===== src/rtl/macro_io_ctrl.sv =====
// -----------------------------------------------------------------------------
// macro_io_ctrl
//
// Wishbone-programmable pad-ring macro. Three IO banks (north/east/west) are
// driven from software-written OUT/OE registers. Optionally, a walking-one
// generator rotates every OUT register left by one bit each DIV+1 cycles.
// Bank inputs pass through 2-flop synchronisers into read-only IN registers.
// A read-only ID register returns the instance NUMBER.
//
// Ports
//   wb_clk_i            single rising-edge clock
//   wb_rst_i            asynchronous active-high reset (release is synchronised)
//   wbs_stb_i/cyc_i     Wishbone strobe / cycle
//   wbs_we_i            write enable
//   wbs_sel_i[3:0]      byte lane selects
//   wbs_adr_i[31:0]     byte address; window = BASE_ADR[31:8], 256 B
//   wbs_dat_i[31:0]     write data
//   wbs_ack_o           registered one-cycle acknowledge
//   wbs_dat_o[31:0]     registered read data, 0 whenever ack is low
//   IO_<bank>_i         pad inputs
//   IO_<bank>_o         pad outputs  (= <bank>_OUT register)
//   IO_<bank>_oe        pad output enables, 1 = drive (= <bank>_OE register)
//
// Handshake: an access is accepted in the cycle where stb & cyc & address hit
// and ack is currently low; ack rises on that edge for exactly one cycle and
// the write (if any) lands on that same edge. A held strobe therefore gets
// an ack every other cycle.
//
// Register map (offset = adr[7:2] word index)
//   0x00 ID  RO | 0x04 CTRL [0]RUN [1]MODE | 0x08/0C/10 N/E/W_OUT
//   0x14/18/1C N/E/W_OE | 0x20/24/28 N/E/W_IN RO | 0x2C DIV[15:0]
//   Other offsets inside the window ack, read 0, ignore writes.
// -----------------------------------------------------------------------------
module macro_io_ctrl #(
  parameter int          NUMBER   = 0,
  parameter int          N_NORTH  = 10,
  parameter int          N_EAST   = 14,
  parameter int          N_WEST   = 14,
  parameter logic [31:0] BASE_ADR = 32'h3000_0000
) (
  input  logic               wb_clk_i,
  input  logic               wb_rst_i,
  input  logic               wbs_stb_i,
  input  logic               wbs_cyc_i,
  input  logic               wbs_we_i,
  input  logic [3:0]         wbs_sel_i,
  input  logic [31:0]        wbs_adr_i,
  input  logic [31:0]        wbs_dat_i,
  output logic               wbs_ack_o,
  output logic [31:0]        wbs_dat_o,
  input  logic [N_NORTH-1:0] IO_north_i,
  input  logic [N_EAST-1:0]  IO_east_i,
  input  logic [N_WEST-1:0]  IO_west_i,
  output logic [N_NORTH-1:0] IO_north_o,
  output logic [N_EAST-1:0]  IO_east_o,
  output logic [N_WEST-1:0]  IO_west_o,
  output logic [N_NORTH-1:0] IO_north_oe,
  output logic [N_EAST-1:0]  IO_east_oe,
  output logic [N_WEST-1:0]  IO_west_oe
);

  // ---------------------------------------------------------------------------
  // Constants
  // ---------------------------------------------------------------------------
  localparam int NORTH_SH = NUMBER % N_NORTH;
  localparam int EAST_SH  = NUMBER % N_EAST;
  localparam int WEST_SH  = NUMBER % N_WEST;

  localparam logic [N_NORTH-1:0] NORTH_RST = N_NORTH'(1) << NORTH_SH;
  localparam logic [N_EAST-1:0]  EAST_RST  = N_EAST'(1)  << EAST_SH;
  localparam logic [N_WEST-1:0]  WEST_RST  = N_WEST'(1)  << WEST_SH;

  localparam logic [7:0] ID8 = 8'(NUMBER);

  // Word indices (adr[7:2])
  localparam logic [5:0] IDX_ID    = 6'd0;
  localparam logic [5:0] IDX_CTRL  = 6'd1;
  localparam logic [5:0] IDX_N_OUT = 6'd2;
  localparam logic [5:0] IDX_E_OUT = 6'd3;
  localparam logic [5:0] IDX_W_OUT = 6'd4;
  localparam logic [5:0] IDX_N_OE  = 6'd5;
  localparam logic [5:0] IDX_E_OE  = 6'd6;
  localparam logic [5:0] IDX_W_OE  = 6'd7;
  localparam logic [5:0] IDX_N_IN  = 6'd8;
  localparam logic [5:0] IDX_E_IN  = 6'd9;
  localparam logic [5:0] IDX_W_IN  = 6'd10;
  localparam logic [5:0] IDX_DIV   = 6'd11;

  // ---------------------------------------------------------------------------
  // Reset: asserts immediately, releases two clocks after wb_rst_i falls so
  // that every register leaves reset on the same clean edge.
  // ---------------------------------------------------------------------------
  logic [1:0] r_rst_sync;
  logic       w_rst;

  always_ff @(posedge wb_clk_i or posedge wb_rst_i) begin
    if (wb_rst_i) r_rst_sync <= 2'b11;
    else          r_rst_sync <= {r_rst_sync[0], 1'b0};
  end

  assign w_rst = r_rst_sync[1];

  // ---------------------------------------------------------------------------
  // Registers
  // ---------------------------------------------------------------------------
  logic               r_ack;
  logic [31:0]        r_dat;
  logic               r_run;
  logic               r_mode;
  logic [15:0]        r_div;
  logic [15:0]        r_cnt;
  logic [N_NORTH-1:0] r_north_out, r_north_oe, r_north_s1, r_north_s2, r_north_in;
  logic [N_EAST-1:0]  r_east_out,  r_east_oe,  r_east_s1,  r_east_s2,  r_east_in;
  logic [N_WEST-1:0]  r_west_out,  r_west_oe,  r_west_s1,  r_west_s2,  r_west_in;

  // ---------------------------------------------------------------------------
  // Bus decode
  // ---------------------------------------------------------------------------
  logic        w_hit;
  logic        w_acc;
  logic        w_wr;
  logic [5:0]  w_idx;
  logic [31:0] w_rdata;
  logic [31:0] w_wval;
  logic        w_unused_adr;

  assign w_hit = wbs_stb_i & wbs_cyc_i & (wbs_adr_i[31:8] == BASE_ADR[31:8]);
  assign w_acc = w_hit & ~r_ack;
  assign w_wr  = w_acc & wbs_we_i;
  assign w_idx = wbs_adr_i[7:2];

  // Byte address bits carry no information for word-aligned registers.
  assign w_unused_adr = ^wbs_adr_i[1:0];

  // Read mux: the current value of the addressed register, zero-extended.
  // It doubles as the "old value" for byte-lane write merging.
  always_comb begin
    w_rdata = 32'h0;
    case (w_idx)
      IDX_ID:    w_rdata = {24'h0, ID8};
      IDX_CTRL:  w_rdata = {30'h0, r_mode, r_run};
      IDX_N_OUT: w_rdata = 32'(r_north_out);
      IDX_E_OUT: w_rdata = 32'(r_east_out);
      IDX_W_OUT: w_rdata = 32'(r_west_out);
      IDX_N_OE:  w_rdata = 32'(r_north_oe);
      IDX_E_OE:  w_rdata = 32'(r_east_oe);
      IDX_W_OE:  w_rdata = 32'(r_west_oe);
      IDX_N_IN:  w_rdata = 32'(r_north_in);
      IDX_E_IN:  w_rdata = 32'(r_east_in);
      IDX_W_IN:  w_rdata = 32'(r_west_in);
      IDX_DIV:   w_rdata = {16'h0, r_div};
      default:   w_rdata = 32'h0;
    endcase
  end

  function automatic logic [31:0] f_merge(input logic [31:0] old_v,
                                          input logic [31:0] new_v,
                                          input logic [3:0]  sel);
    logic [31:0] res;
    res = old_v;
    for (int b = 0; b < 4; b++) begin
      if (sel[b]) res[8*b +: 8] = new_v[8*b +: 8];
    end
    return res;
  endfunction

  assign w_wval = f_merge(w_rdata, wbs_dat_i, wbs_sel_i);

  logic w_wr_ctrl, w_wr_div;
  logic w_wr_n_out, w_wr_e_out, w_wr_w_out;
  logic w_wr_n_oe,  w_wr_e_oe,  w_wr_w_oe;

  assign w_wr_ctrl  = w_wr & (w_idx == IDX_CTRL);
  assign w_wr_div   = w_wr & (w_idx == IDX_DIV);
  assign w_wr_n_out = w_wr & (w_idx == IDX_N_OUT);
  assign w_wr_e_out = w_wr & (w_idx == IDX_E_OUT);
  assign w_wr_w_out = w_wr & (w_idx == IDX_W_OUT);
  assign w_wr_n_oe  = w_wr & (w_idx == IDX_N_OE);
  assign w_wr_e_oe  = w_wr & (w_idx == IDX_E_OE);
  assign w_wr_w_oe  = w_wr & (w_idx == IDX_W_OE);

  // ---------------------------------------------------------------------------
  // Wishbone ack / read data
  // ---------------------------------------------------------------------------
  always_ff @(posedge wb_clk_i or posedge w_rst) begin
    if (w_rst) begin
      r_ack <= 1'b0;
      r_dat <= 32'h0;
    end else begin
      r_ack <= w_acc;
      r_dat <= w_acc ? w_rdata : 32'h0;
    end
  end

  assign wbs_ack_o = r_ack;
  assign wbs_dat_o = r_dat;

  // ---------------------------------------------------------------------------
  // Walk generator
  // ---------------------------------------------------------------------------
  logic               w_walk;
  logic               w_tick;
  logic [N_NORTH-1:0] w_north_rot;
  logic [N_EAST-1:0]  w_east_rot;
  logic [N_WEST-1:0]  w_west_rot;

  assign w_walk = r_run & r_mode;
  assign w_tick = w_walk & (r_cnt == r_div);

  // Rotate-left written as a shift pair so a width-1 bank degenerates to a
  // no-op: (x << 1) truncates to 0 and (x >> 0) is x itself.
  assign w_north_rot = (r_north_out << 1) | (r_north_out >> (N_NORTH - 1));
  assign w_east_rot  = (r_east_out  << 1) | (r_east_out  >> (N_EAST  - 1));
  assign w_west_rot  = (r_west_out  << 1) | (r_west_out  >> (N_WEST  - 1));

  always_ff @(posedge wb_clk_i or posedge w_rst) begin
    if (w_rst) begin
      r_cnt <= 16'h0;
    end else if (!w_walk || w_wr_ctrl || w_wr_div) begin
      r_cnt <= 16'h0;
    end else if (r_cnt == r_div) begin
      r_cnt <= 16'h0;
    end else begin
      r_cnt <= r_cnt + 16'h1;
    end
  end

  // ---------------------------------------------------------------------------
  // Control and OE registers
  // ---------------------------------------------------------------------------
  always_ff @(posedge wb_clk_i or posedge w_rst) begin
    if (w_rst) begin
      r_run      <= 1'b0;
      r_mode     <= 1'b0;
      r_div      <= 16'h0;
      r_north_oe <= '1;
      r_east_oe  <= '1;
      r_west_oe  <= '1;
    end else begin
      if (w_wr_ctrl) begin
        r_run  <= w_wval[0];
        r_mode <= w_wval[1];
      end
      if (w_wr_div)  r_div      <= w_wval[15:0];
      if (w_wr_n_oe) r_north_oe <= w_wval[N_NORTH-1:0];
      if (w_wr_e_oe) r_east_oe  <= w_wval[N_EAST-1:0];
      if (w_wr_w_oe) r_west_oe  <= w_wval[N_WEST-1:0];
    end
  end

  // ---------------------------------------------------------------------------
  // OUT registers: a bus write takes priority over a walk step on the same edge.
  // ---------------------------------------------------------------------------
  always_ff @(posedge wb_clk_i or posedge w_rst) begin
    if (w_rst) begin
      r_north_out <= NORTH_RST;
      r_east_out  <= EAST_RST;
      r_west_out  <= WEST_RST;
    end else begin
      if (w_wr_n_out)  r_north_out <= w_wval[N_NORTH-1:0];
      else if (w_tick) r_north_out <= w_north_rot;

      if (w_wr_e_out)  r_east_out  <= w_wval[N_EAST-1:0];
      else if (w_tick) r_east_out  <= w_east_rot;

      if (w_wr_w_out)  r_west_out  <= w_wval[N_WEST-1:0];
      else if (w_tick) r_west_out  <= w_west_rot;
    end
  end

  // ---------------------------------------------------------------------------
  // Input synchronisers: two metastability flops, then the readable IN stage.
  // ---------------------------------------------------------------------------
  always_ff @(posedge wb_clk_i or posedge w_rst) begin
    if (w_rst) begin
      r_north_s1 <= '0;
      r_north_s2 <= '0;
      r_north_in <= '0;
      r_east_s1  <= '0;
      r_east_s2  <= '0;
      r_east_in  <= '0;
      r_west_s1  <= '0;
      r_west_s2  <= '0;
      r_west_in  <= '0;
    end else begin
      r_north_s1 <= IO_north_i;
      r_north_s2 <= r_north_s1;
      r_north_in <= r_north_s2;
      r_east_s1  <= IO_east_i;
      r_east_s2  <= r_east_s1;
      r_east_in  <= r_east_s2;
      r_west_s1  <= IO_west_i;
      r_west_s2  <= r_west_s1;
      r_west_in  <= r_west_s2;
    end
  end

  // ---------------------------------------------------------------------------
  // Pads come straight from registers only.
  // ---------------------------------------------------------------------------
  assign IO_north_o  = r_north_out;
  assign IO_east_o   = r_east_out;
  assign IO_west_o   = r_west_out;
  assign IO_north_oe = r_north_oe;
  assign IO_east_oe  = r_east_oe;
  assign IO_west_oe  = r_west_oe;

endmodule

===== config.mk =====
export PLATFORM = ihp-sg13g2
export DESIGN_NAME = macro_io_ctrl
export DESIGN_NICKNAME = d
export VERILOG_FILES = /design/src/rtl/macro_io_ctrl.sv
export SDC_FILE = /design/constraint.sdc
export NUM_CORES = 1
export LEC_CHECK = 0
export ABC_AREA = 1
export BUFFER_PORTS_ARGS = -buffer_cell sg13g2_buf_1
export CORE_MARGIN = 25
export CORE_UTILIZATION = 45
export CTS_BUF_LIST = sg13g2_buf_4 sg13g2_buf_8 sg13g2_buf_16
export DETAILED_ROUTE_END_ITERATION = 10
export PLACE_DENSITY = 0.76
export SETUP_SLACK_MARGIN = 0.02
export SLEW_MARGIN = 20
export SYNTH_ARGS = -nofsm -noshare
export SYNTH_HDL_FRONTEND = slang
export SYNTH_SLANG_ARGS = --single-unit

===== constraint.sdc =====
create_clock -name wb_clk_i -period 7.5 [get_ports wb_clk_i]
set_input_delay 0.75 -clock wb_clk_i [delete_from_list [all_inputs] [get_ports wb_clk_i]]
set_output_delay 0.75 -clock wb_clk_i [all_outputs]
set_load 0.1 [all_outputs]

==> flow_summary.json, run 1 <==
{
  "outcome": "finished clean",
  "max-slew-margin-rel_pct": 73.59,
  "fillers": 2197,
  "worst_clock_skew_ns": 0.006744,
  "initial_utilization_pct": 45.83,
  "static-leakage-power_nw": 1304,
  "required_ns": 7.67,
  "cp_data_arrival_time_ns": 2.71,
  "maximum_fanout_along_the_worst_path": 7,
  "port_buffers": 183,
  "worst_hold_slack_ns": 0.1885,
  "wire_per_inst_um": 32.74,
  "core_um2": 40580,
  "clkLatencyLatePin_ns": 0.29,
  "first_global_vias": 7888,
  "syn_inst": 1055,
  "sequential_cell_area_um2": 11900,
  "wl_mm": 43.16,
  "floorplan.die_area_um2": 64160,
  "rr_worst_depth": 8,
  "ys_seq_area_share_pct": 64.01,
  "timing.reg2reg.setup_slack_ns": 5.45,
  "chipWidth_um": 253.3,
  "dr_vias": 8202,
  "global_route_wire_length_before_repair_mm": 62.05,
  "area_used_by_multi_input_combinational_logic_um2": 5563,
  "cts-hold-fix-buffers": 0,
  "cts_resized": 0,
  "tritoncts.num_buffers": 40,
  "hold_class": "flip-flop to flip-flop",
  "setup.worst_path.start_class": "input pin",
  "place_congestion": 0.5872,
  "final_antenna_net_count": 0,
  "post-dp-hpwl_mm": 35.12,
  "cts.htree.levels": 3,
  "cts_setup_buffers": 0,
  "share_of_the_cycle_needed_by_the_critical_path_after_routing_pct": 33.88,
  "clkTransAtPathRegs_ns": 0.03,
  "synth_top_flop_cell": "dfrbpq_1",
  "criticalPathCategory": "input pin to flip-flop",
  "ir_worst_vdd_v": 0.002890,
  "final_net_count": 1429,
  "timing.final.max_slew_violations": 0,
  "crit-reg2reg-capture": "IO_east_oe[13]$_DFFE_PP1P_",
  "ys_ff_latch": 243,
  "final-setup-viol-count": 0,
  "number_of_max_fanout_violations_in_the_final_report": 0,
  "syn_avg_cell_area_um2": 17.63,
  "worst_reg2reg_path_startpoint": "wbs_ack_o$_DFF_PP0_",
  "post_route_cells_drive_above_1_share_pct": 5.235,
  "synth.cell_area_um2": 18600,
  "n_tap_cell": 0,
  "critical_path.startpoint": "wbs_adr_i[6]",
  "num_io_pins": 220,
  "grt_setup_unrepaired": "false",
  "fin_hold_viols": 0,
  "gr_util_all_layers_pct": 8.624,
  "layout-area-overhead-vs-synth_pct": 17.52,
  "count_of_routing_violations_after_the_opening_detailed_route_iteration": 636,
  "cts_tree": "built",
  "yosysWarnings": 1,
  "synth_cell_types": 32,
  "final_area_um2": 21860,
  "transition_time_of_the_tightest_slew_check_pin_ns": 0.6621,
  "number_of_clock_sinks": 243,
  "die_span_in_y_um": 253.3,
  "row_count": 53,
  "drt_pre_antenna_iters": 5,
  "drt-vias-per-instance": 6.223,
  "drcViolationCount": 0,
  "cts_root_buf": "buf_8",
  "endpoint": "IO_north_o[9]$_DFFE_PP0P_",
  "max_clock_freq_mhz": 393.5,
  "endpoint_kind": "flip-flop",
  "setup_total_negative_slack_ns": 0,
  "post_dp_cell_area_um2": 20150,
  "grt_max_degree": 9,
  "diodes": 0,
  "gr-total-overflow": 0,
  "power-per-cell-area_nw_per_um2": 132.4,
  "maxCapViolCount": 0,
  "final_period_minus_worst_setup_slack_ns": 2.541,
  "whs_path_depth": 0,
  "clock_tree.buffer_depth": 3,
  "antenna_found_initial": 0
}
-- through the flow --
step | total power [mW] | std cells | util (%) | worst slack (ns)
floorplan | 1.813 | 1070 | - | 3.076
global placement | 1.818 | 1276 | 49.65 | 4.749
detailed placement | 1.820 | 1276 | 49.65 | 4.734
CTS | 2.900 | 1318 | 53.86 | 5.028
global route | 2.952 | 1318 | 53.86 | 4.867
finish | 2.894 | 1318 | 53.86 | 4.959
-- how the worst min path moves through the flow --
stage	startpoint	to
floorplan	r_east_s2[0]$_DFF_PP0_	r_east_in[0]$_DFF_PP0_
global placement	r_north_s2[3]$_DFF_PP0_	r_north_in[3]$_DFF_PP0_
detailed placement	r_east_s1[11]$_DFF_PP0_	r_east_s2[11]$_DFF_PP0_
CTS	r_north_s2[2]$_DFF_PP0_	r_north_in[2]$_DFF_PP0_
global route	r_east_s1[2]$_DFF_PP0_	r_east_s2[2]$_DFF_PP0_
finish	r_north_s2[2]$_DFF_PP0_	r_north_in[2]$_DFF_PP0_
-- cells in the final DEF, fill, tap and decap left out, types with 22 or more instances in the layout --
master    synthesis  final
a21oi_1          39     39
nor3_1           34     34
nor2_1          106    106
a22oi_1          22     22
inv_1           114    114
nand3_1          54     54
buf_1            32    259
buf_16            0     33
o21ai_1          58     58
nand2_1         183    183
nor2b_1          29     29
dfrbpq_1        243    243
-- kinds of logic (layout without fill, tap and decap cells) --
logic type | Yosys count | in the layout | share of synthesized area, %
AND/OR/NAND/NOR | 490 | 490 | 21.76
flip-flops | 243 | 243 | 64.01
buffers and inverters | 174 | 422 | 6.009
AO/OA/AOI/OAI | 133 | 133 | 7.107
XOR/XNOR | 12 | 12 | 0.9365
other | 2 | 17 | 0.07804
multiplexers | 1 | 1 | 0.09756
-- worst max-delay path, stage by stage --
cell and delay (ns):
buf_1 0.08, nor3_1 0.32, nand3_1 0.49, nor2_1 0.34, nor4_1 0.10, nand3_1 0.09, o21ai_1 0.35, inv_1 0.09
nand2_1 0.06, nand2_1 0.04
-- report_power, final --
group	total, mW	internal, mW	switching, mW
Combinational	0.0772	0.0181	0.0591
Clock	1.08	0.726	0.358
Sequential	1.73	1.73	0.00396
-- area by class of cell --
| type | instances | area share [%] |
|---|---|---|
| Sequential cell | 243 | 54.46 |
| Clock buffer | 42 | 7.819 |
| Inverter | 121 | 3.105 |
| Timing Repair Buffer | 259 | 8.600 |
| Multi-Input combinational cell | 636 | 25.45 |
| Tie cell | 17 | 0.5645 |
-- layer usage --
metal | GRT usage, % | vias to the layer above | wire length [um]
Metal3 | 13.46 | 353 | 19010
Metal1 | - | 4129 | -
Metal2 | 21.03 | 3716 | 20800
Metal4 | 0.8488 | 4 | 3345
Metal5 | 0 | - | 3
-- cell usage after synthesis, drive strengths merged (19+ instances only) --
master    n  area share [%]
dfrbpq  243              64
nand2   192             7.7
inv     121             3.6
nor2    110             4.4
o21ai    58             2.8
nand3    54             2.6
buf      53             2.4
a21oi    40             2.0
nor3     39             2.1
nor2b    30             1.5
a22oi    22             1.3
nor4     20             1.2
nand2b   19            0.93
-- flip-flops by register name, indices dropped and copies added, names as in the netlist, 14 cells and up --
register    flops
r_cnt          16
r_div          16
wbs_dat_o      16
IO_east_o      14
IO_east_oe     14
IO_west_o      14
IO_west_oe     14
r_east_in      14
r_east_s1      14
r_east_s2      14
r_west_in      14
r_west_s1      14
r_west_s2      14
Note: power is estimated with default switching activity, not from simulation.
==> run 2: changes to the inputs <==
--- a/config.mk
+++ b/config.mk
@@ -5,13 +5,13 @@
 export SDC_FILE = /design/constraint.sdc
 export NUM_CORES = 1
 export LEC_CHECK = 0
-export ABC_AREA = 1
+export ABC_AREA = 0
 export BUFFER_PORTS_ARGS = -buffer_cell sg13g2_buf_1
 export CORE_MARGIN = 25
 export CORE_UTILIZATION = 45
 export CTS_BUF_LIST = sg13g2_buf_4 sg13g2_buf_8 sg13g2_buf_16
 export DETAILED_ROUTE_END_ITERATION = 10
-export PLACE_DENSITY = 0.76
+export PLACE_DENSITY = 0.79
 export SETUP_SLACK_MARGIN = 0.02
 export SLEW_MARGIN = 20
 export SYNTH_ARGS = -nofsm -noshare
==> constraint.sdc (replaced) <==
create_clock -name wb_clk_i -period 2.1 [get_ports wb_clk_i]
set_input_delay 0.21 -clock wb_clk_i [delete_from_list [all_inputs] [get_ports wb_clk_i]]
set_output_delay 0.21 -clock wb_clk_i [all_outputs]
set_load 0.1 [all_outputs]
==> flow_summary.json, run 2 <==
{
  "static-leakage-power_nw": 1319,
  "drt-vias-per-instance": 6.383,
  "maxCapViolCount": 0,
  "cts_setup_buffers": 0,
  "initial_utilization_pct": 46.29,
  "cts_root_buf": "buf_8",
  "criticalPathCategory": "flip-flop to flip-flop",
  "hold_class": "input pin to flip-flop",
  "synth.cell_area_um2": 19010,
  "share_of_the_cycle_needed_by_the_critical_path_after_routing_pct": 83.89,
  "place_ws_ns": 0.2425,
  "gr_util_all_layers_pct": 8.396,
  "num_io_pins": 220,
  "syn_inst": 854,
  "power-per-cell-area_nw_per_um2": 468.3,
  "clkTransAtPathRegs_ns": 0.02,
  "endpoint_kind": "flip-flop",
  "clkLatencyLatePin_ns": 0.29,
  "antenna_found_initial": 0,
  "timing.critical_path.cells": "or2_1, nor4_2, and3_1, and2_2, nand2_2, buf_2, o21ai_1",
  "syn_avg_cell_area_um2": 22.26,
  "setup_total_negative_slack_ns": 0,
  "tritoncts.num_buffers": 40,
  "commonest_non_fill_non_tap_cell_in_the_layout": "buf_1",
  "worst_clock_skew_ns": 0.009130,
  "cts.htree.levels": 3,
  "gr-total-overflow": 0,
  "diodes": 0,
  "synthDominantCellAreaShare_pct": 62.63,
  "setup.worst_path.start_class": "flip-flop",
  "ys_seq_area_share_pct": 62.63,
  "count_of_routing_violations_after_the_opening_detailed_route_iteration": 456,
  "maximum_fanout_along_the_worst_path": 8,
  "max-slew-margin-rel_pct": 78.84,
  "wl_mm": 42.08,
  "floorplan.die_area_um2": 65300,
  "row_count": 53,
  "final_antenna_net_count": 0,
  "drt_pre_antenna_iters": 5,
  "cp_data_arrival_time_ns": 1.90,
  "ys_ff_latch": 243,
  "cp_slowest_cell": "and3_1",
  "fin_hold_viols": 0,
  "first_global_vias": 7499,
  "synth_top_flop_cell": "dfrbpq_1",
  "post-dp-hpwl_mm": 33.46,
  "core_um2": 41060,
  "finalNonFillerCells": 1162,
  "synth_top_cells_by_count": "dfrbpq_1 (243), mux2_1 (106), nand2_1 (66), o21ai_1 (58), inv_1 (47)",
  "required_ns": 2.24,
  "fillers": 2075,
  "final_net_count": 1273,
  "grt_max_degree": 9,
  "yosysWarnings": 1,
  "final_period_minus_worst_setup_slack_ns": 1.762,
  "drcViolationCount": 0,
  "placed_cells": 1082,
  "cts_tree": "built",
  "outcome": "finished clean",
  "synth_cell_types": 40,
  "n_tap_cell": 0,
  "grt_setup_unrepaired": "false",
  "ir_worst_vdd_v": 0.01401,
  "post_route_cells_drive_above_1_share_pct": 6.368,
  "die_span_in_y_um": 255.5,
  "clock_tree.buffer_depth": 3,
  "max_clock_freq_mhz": 567.6,
  "dr_vias": 7417,
  "timing.final.max_slew_violations": 0,
  "yosys.cell_count.top_type": "dfrbpq_1",
  "final_util_pct": 55.17,
  "top_library_cells_by_usage_in_the_layout_fill_and_taps_aside": "buf_1 (279), dfrbpq_1 (242), mux2_1 (106), nand2_1 (66), o21ai_1 (58)",
  "place_congestion": 0.5850,
  "global_route_wire_length_before_repair_mm": 60.99,
  "layout-area-overhead-vs-synth_pct": 19.18,
  "synth_top_cells_by_area": "dfrbpq_1 (63%), mux2_1 (10%), o21ai_1 (2.8%)",
  "cpPeakStageDelay_ns": 0.31,
  "port_buffers": 183,
  "finalWorstSetupSlack_ns": 0.3382,
  "synth_largest_area_cell": "dfrbpq_1",
  "number_of_clock_sinks": 243,
  "transition_time_of_the_tightest_slew_check_pin_ns": 0.5305,
  "number_of_max_fanout_violations_in_the_final_report": 0,
  "chipWidth_um": 255.5,
  "final-setup-viol-count": 0,
  "wire_per_inst_um": 36.21
}
## run 2: logic make-up after synthesis
group,after synthesis,share of synthesized area [%]
buf+inv,128,6.491
flops,243,62.63
compound gates,96,4.969
other cells,2,0.07636
xor+xnor,31,2.367
mux,117,11.94
simple gates,237,11.53
## run 2: through the flow
step	power (mW)	hold WS (ns)	instance area, um2
2_1_floorplan	6.632	0.1836	19120
3_3_place_gp	6.695	0.1840	20320
3_5_place_dp	6.704	0.1842	20320
4_1_cts	10.63	0.1039	22650
5_1_grt	10.83	0.09070	22650
6_report	10.61	0.1257	22650
## run 2: area by class of cell
class,instances,area (um2),share of cell area [%]
sequential,243,11910,52.55
multi-input combinational,481,5857,25.85
timing repair buffer,330,2789,12.31
clock buffer,42,1709,7.544
inverter,49,270.3,1.193
tie,17,123.4,0.5446
## run 2: path summary, 6_finish.rpt
kind                                         start                   endpoint  slack, ns  depth (start not counted)
setup / recovery               wbs_ack_o$_DFF_PP0_   IO_east_o[9]$_DFFE_PP0P_       0.34                          7
hold / removal                       wbs_dat_i[14]      r_div[14]$_DFFE_PP0P_       0.13                          2
setup reg to reg               wbs_ack_o$_DFF_PP0_   IO_east_o[9]$_DFFE_PP0P_       0.34                          7
hold reg to reg             r_west_s2[6]$_DFF_PP0_     r_west_in[6]$_DFF_PP0_       0.18                          0
max in group asynchronous  r_rst_sync[1]$_DFF_PP1_  IO_east_o[13]$_DFFE_PP0P_       1.01                          3
min in group asynchronous                 wb_rst_i    r_rst_sync[1]$_DFF_PP1_       0.14                          2
## run 2: critical path, delay by kind of cell (launching register included)
family / cells / cell delay [ns]
flip-flops: 1 / 0.17
AO/OA/AOI/OAI: 1 / 0.13
buffers and inverters: 1 / 0.19
AND/OR/NAND/NOR: 5 / 1.11
## run 2: metal layers
layer	GRT usage (%)	routed length, um
Metal5	0	90
Metal4	0.4575	2035
Metal3	13.60	19020
Metal2	20.24	20940
## run 2: where the power goes
part	switching, mW	internal (mW)
Combinational	0.246	0.143
Sequential	0.0170	6.30
Clock	1.31	2.59
Total	1.57	9.04
## run 2: repair_timing
item,CTS,global route
hold buffers,38,0
hold endpoints to repair,38,0
resized for setup,0,0
==> run 3: changes to the inputs <==
--- a/config.mk
+++ b/config.mk
@@ -11,7 +11,7 @@
 export CORE_UTILIZATION = 45
 export CTS_BUF_LIST = sg13g2_buf_4 sg13g2_buf_8 sg13g2_buf_16
 export DETAILED_ROUTE_END_ITERATION = 10
-export PLACE_DENSITY = 0.79
+export PLACE_DENSITY = 0.76
 export SETUP_SLACK_MARGIN = 0.02
 export SLEW_MARGIN = 20
 export SYNTH_ARGS = -nofsm -noshare
==> constraint.sdc (replaced) <==
create_clock -name wb_clk_i -period 1.75 [get_ports wb_clk_i]
set_input_delay 0.175 -clock wb_clk_i [delete_from_list [all_inputs] [get_ports wb_clk_i]]
set_output_delay 0.175 -clock wb_clk_i [all_outputs]
set_load 0.1 [all_outputs]
==> flow_summary.json, run 3 (synthesized netlist as in run 2, its figures left out) <==
{
  "transition_time_of_the_tightest_slew_check_pin_ns": 0.4749,
  "diodes": 0,
  "post_route_cells_drive_above_1_share_pct": 8.228,
  "post-dp-hpwl_mm": 34.23,
  "wl_mm": 42.75,
  "static-leakage-power_nw": 1307,
  "criticalPathCategory": "flip-flop to flip-flop",
  "n_tap_cell": 0,
  "share_of_the_cycle_needed_by_the_critical_path_after_routing_pct": 93.96,
  "antenna_found_initial": 0,
  "num_io_pins": 220,
  "die_span_in_y_um": 255.5,
  "drt-vias-per-instance": 6.303,
  "grt_max_degree": 9,
  "floorplan.die_area_um2": 65300,
  "timing.final.max_slew_violations": 0,
  "wire_per_inst_um": 35.89,
  "gr_util_all_layers_pct": 8.477,
  "count_of_routing_violations_after_the_opening_detailed_route_iteration": 465,
  "number_of_max_fanout_violations_in_the_final_report": 0,
  "clock_tree.buffer_depth": 3,
  "initial_utilization_pct": 46.29,
  "final_area_um2": 23000,
  "maxCapViolCount": 0,
  "final_util_pct": 56.02,
  "drcViolationCount": 0,
  "place_congestion": 0.5946,
  "port_buffers": 183,
  "detailroute.wirelength.metal4_mm": 1.983,
  "fin_hold_viols": 0,
  "max-slew-margin-rel_pct": 81.06,
  "global_route_wire_length_before_repair_mm": 61.72,
  "chipWidth_um": 255.5,
  "final_net_count": 1302,
  "required_ns": 1.89,
  "layout-area-overhead-vs-synth_pct": 21.02,
  "setup_total_negative_slack_ns": 0,
  "outcome": "finished clean",
  "commonest_non_fill_non_tap_cell_in_the_layout": "buf_1",
  "number_of_clock_sinks": 243,
  "first_global_vias": 7643,
  "timing.reg2reg.setup_slack_ns": 0.11,
  "cts.htree.levels": 3,
  "worst_clock_skew_ns": 0.01232,
  "row_count": 53,
  "wirelength_metal2_mm": 21.36,
  "hold_class": "input pin to flip-flop",
  "cts_root_buf": "buf_8",
  "finalWorstSetupSlack_ns": 0.1056,
  "final-setup-viol-count": 0,
  "dr_vias": 7507,
  "core_um2": 41060,
  "post_dp_cell_area_um2": 20680,
  "clkTransAtPathRegs_ns": 0.02,
  "clkLatencyLatePin_ns": 0.29,
  "max_clock_freq_mhz": 608.1,
  "final_period_minus_worst_setup_slack_ns": 1.644,
  "top_library_cells_by_usage_in_the_layout_fill_and_taps_aside": "buf_1 (285), dfrbpq_1 (242), mux2_1 (106), nand2_1 (66), o21ai_1 (58)",
  "maximum_fanout_along_the_worst_path": 8,
  "grt_setup_unrepaired": "false",
  "ir_worst_vdd_v": 0.01056,
  "endpoint_kind": "flip-flop",
  "tritoncts.num_buffers": 40,
  "cp_data_arrival_time_ns": 1.78,
  "cts_tree": "built",
  "power-per-cell-area_nw_per_um2": 554.6,
  "setup.worst_path.start_class": "flip-flop",
  "place_ws_ns": 0.04341,
  "gr-total-overflow": 0,
  "routed-wl-metal3_mm": 19.34,
  "drt_pre_antenna_iters": 5,
  "final_antenna_net_count": 0
}
==> run 3: cell count changes in the layout (fill, tap and decap cells not counted) <==
cell	change
buf_2	+15
buf_8	+6
buf_1	+6
buf_4	+2
and3_2	+1
and3_1	-1
==> run 3: worst max-delay path: stages (launching register included) <==
cell and delay [ns]:
dfrbpq_1 0.17, or2_1 0.11, nor4_2 0.24, and3_2 0.28
and2_2 0.17, nand3_1 0.18, buf_2 0.20, o21ai_1 0.14
==> run 3: final timing paths <==
kind | from | to | cells after the start
hold / removal | wbs_dat_i[15] | r_div[15]$_DFFE_PP0P_ | 2
min in group asynchronous | wb_rst_i | r_rst_sync[1]$_DFF_PP1_ | 2
setup / recovery | wbs_ack_o$_DFF_PP0_ | IO_north_o[3]$_DFFE_PP0P_ | 7
setup reg to reg | wbs_ack_o$_DFF_PP0_ | IO_north_o[3]$_DFFE_PP0P_ | 7
hold reg to reg | r_north_s2[5]$_DFF_PP0_ | r_north_in[5]$_DFF_PP0_ | 0
max in group asynchronous | r_rst_sync[1]$_DFF_PP1_ | r_north_s1[1]$_DFF_PP0_ | 3
==> run 3: report_power, final <==
group	switching (mW)	internal (mW)	total, mW
clock network	1.57	3.11	4.68
registers	0.0201	7.56	7.58
logic	0.301	0.195	0.496
total	1.89	10.9	12.8
==> run 3: through the flow <==
step	total power [mW]	hold slack, ns	cells
3_5_place_dp	8.073	0.1842	1111
4_1_cts	12.78	0.05823	1191
2_1_floorplan	7.958	0.1836	869
6_report	12.76	0.08163	1191
3_3_place_gp	8.062	0.1841	1111
5_1_grt	13.02	0.04920	1191
==> run 3: per-layer routing <==
layer | part of all wire, % | vias up | track usage, %
Metal1 | - | 3752 | -
Metal2 | 50 | 3462 | 20.76
Metal3 | 45 | 285 | 13.69
Metal4 | 4.6 | 8 | 0.1857
Metal5 | 0.16 | - | 0
==> run 3: what timing repair did <==
action | 4_1_cts | 5_1_grt
setup buffers | 0 | 0
hold buffers | 38 | 0
setup endpoints to repair | 0 | 4
endpoints found under the hold margin | 38 | 0
gates resized for setup | 0 | 1
==> run 3: layout make-up <==
| class | count | area [um2] |
|---|---|---|
| clock buffer | 42 | 1709 |
| multi-input combinational | 481 | 5857 |
| fill | 2035 | 18060 |
| tie | 17 | 123.4 |
| sequential | 243 | 11910 |
| timing repair buffer | 359 | 3139 |
| inverter | 49 | 270.3 |
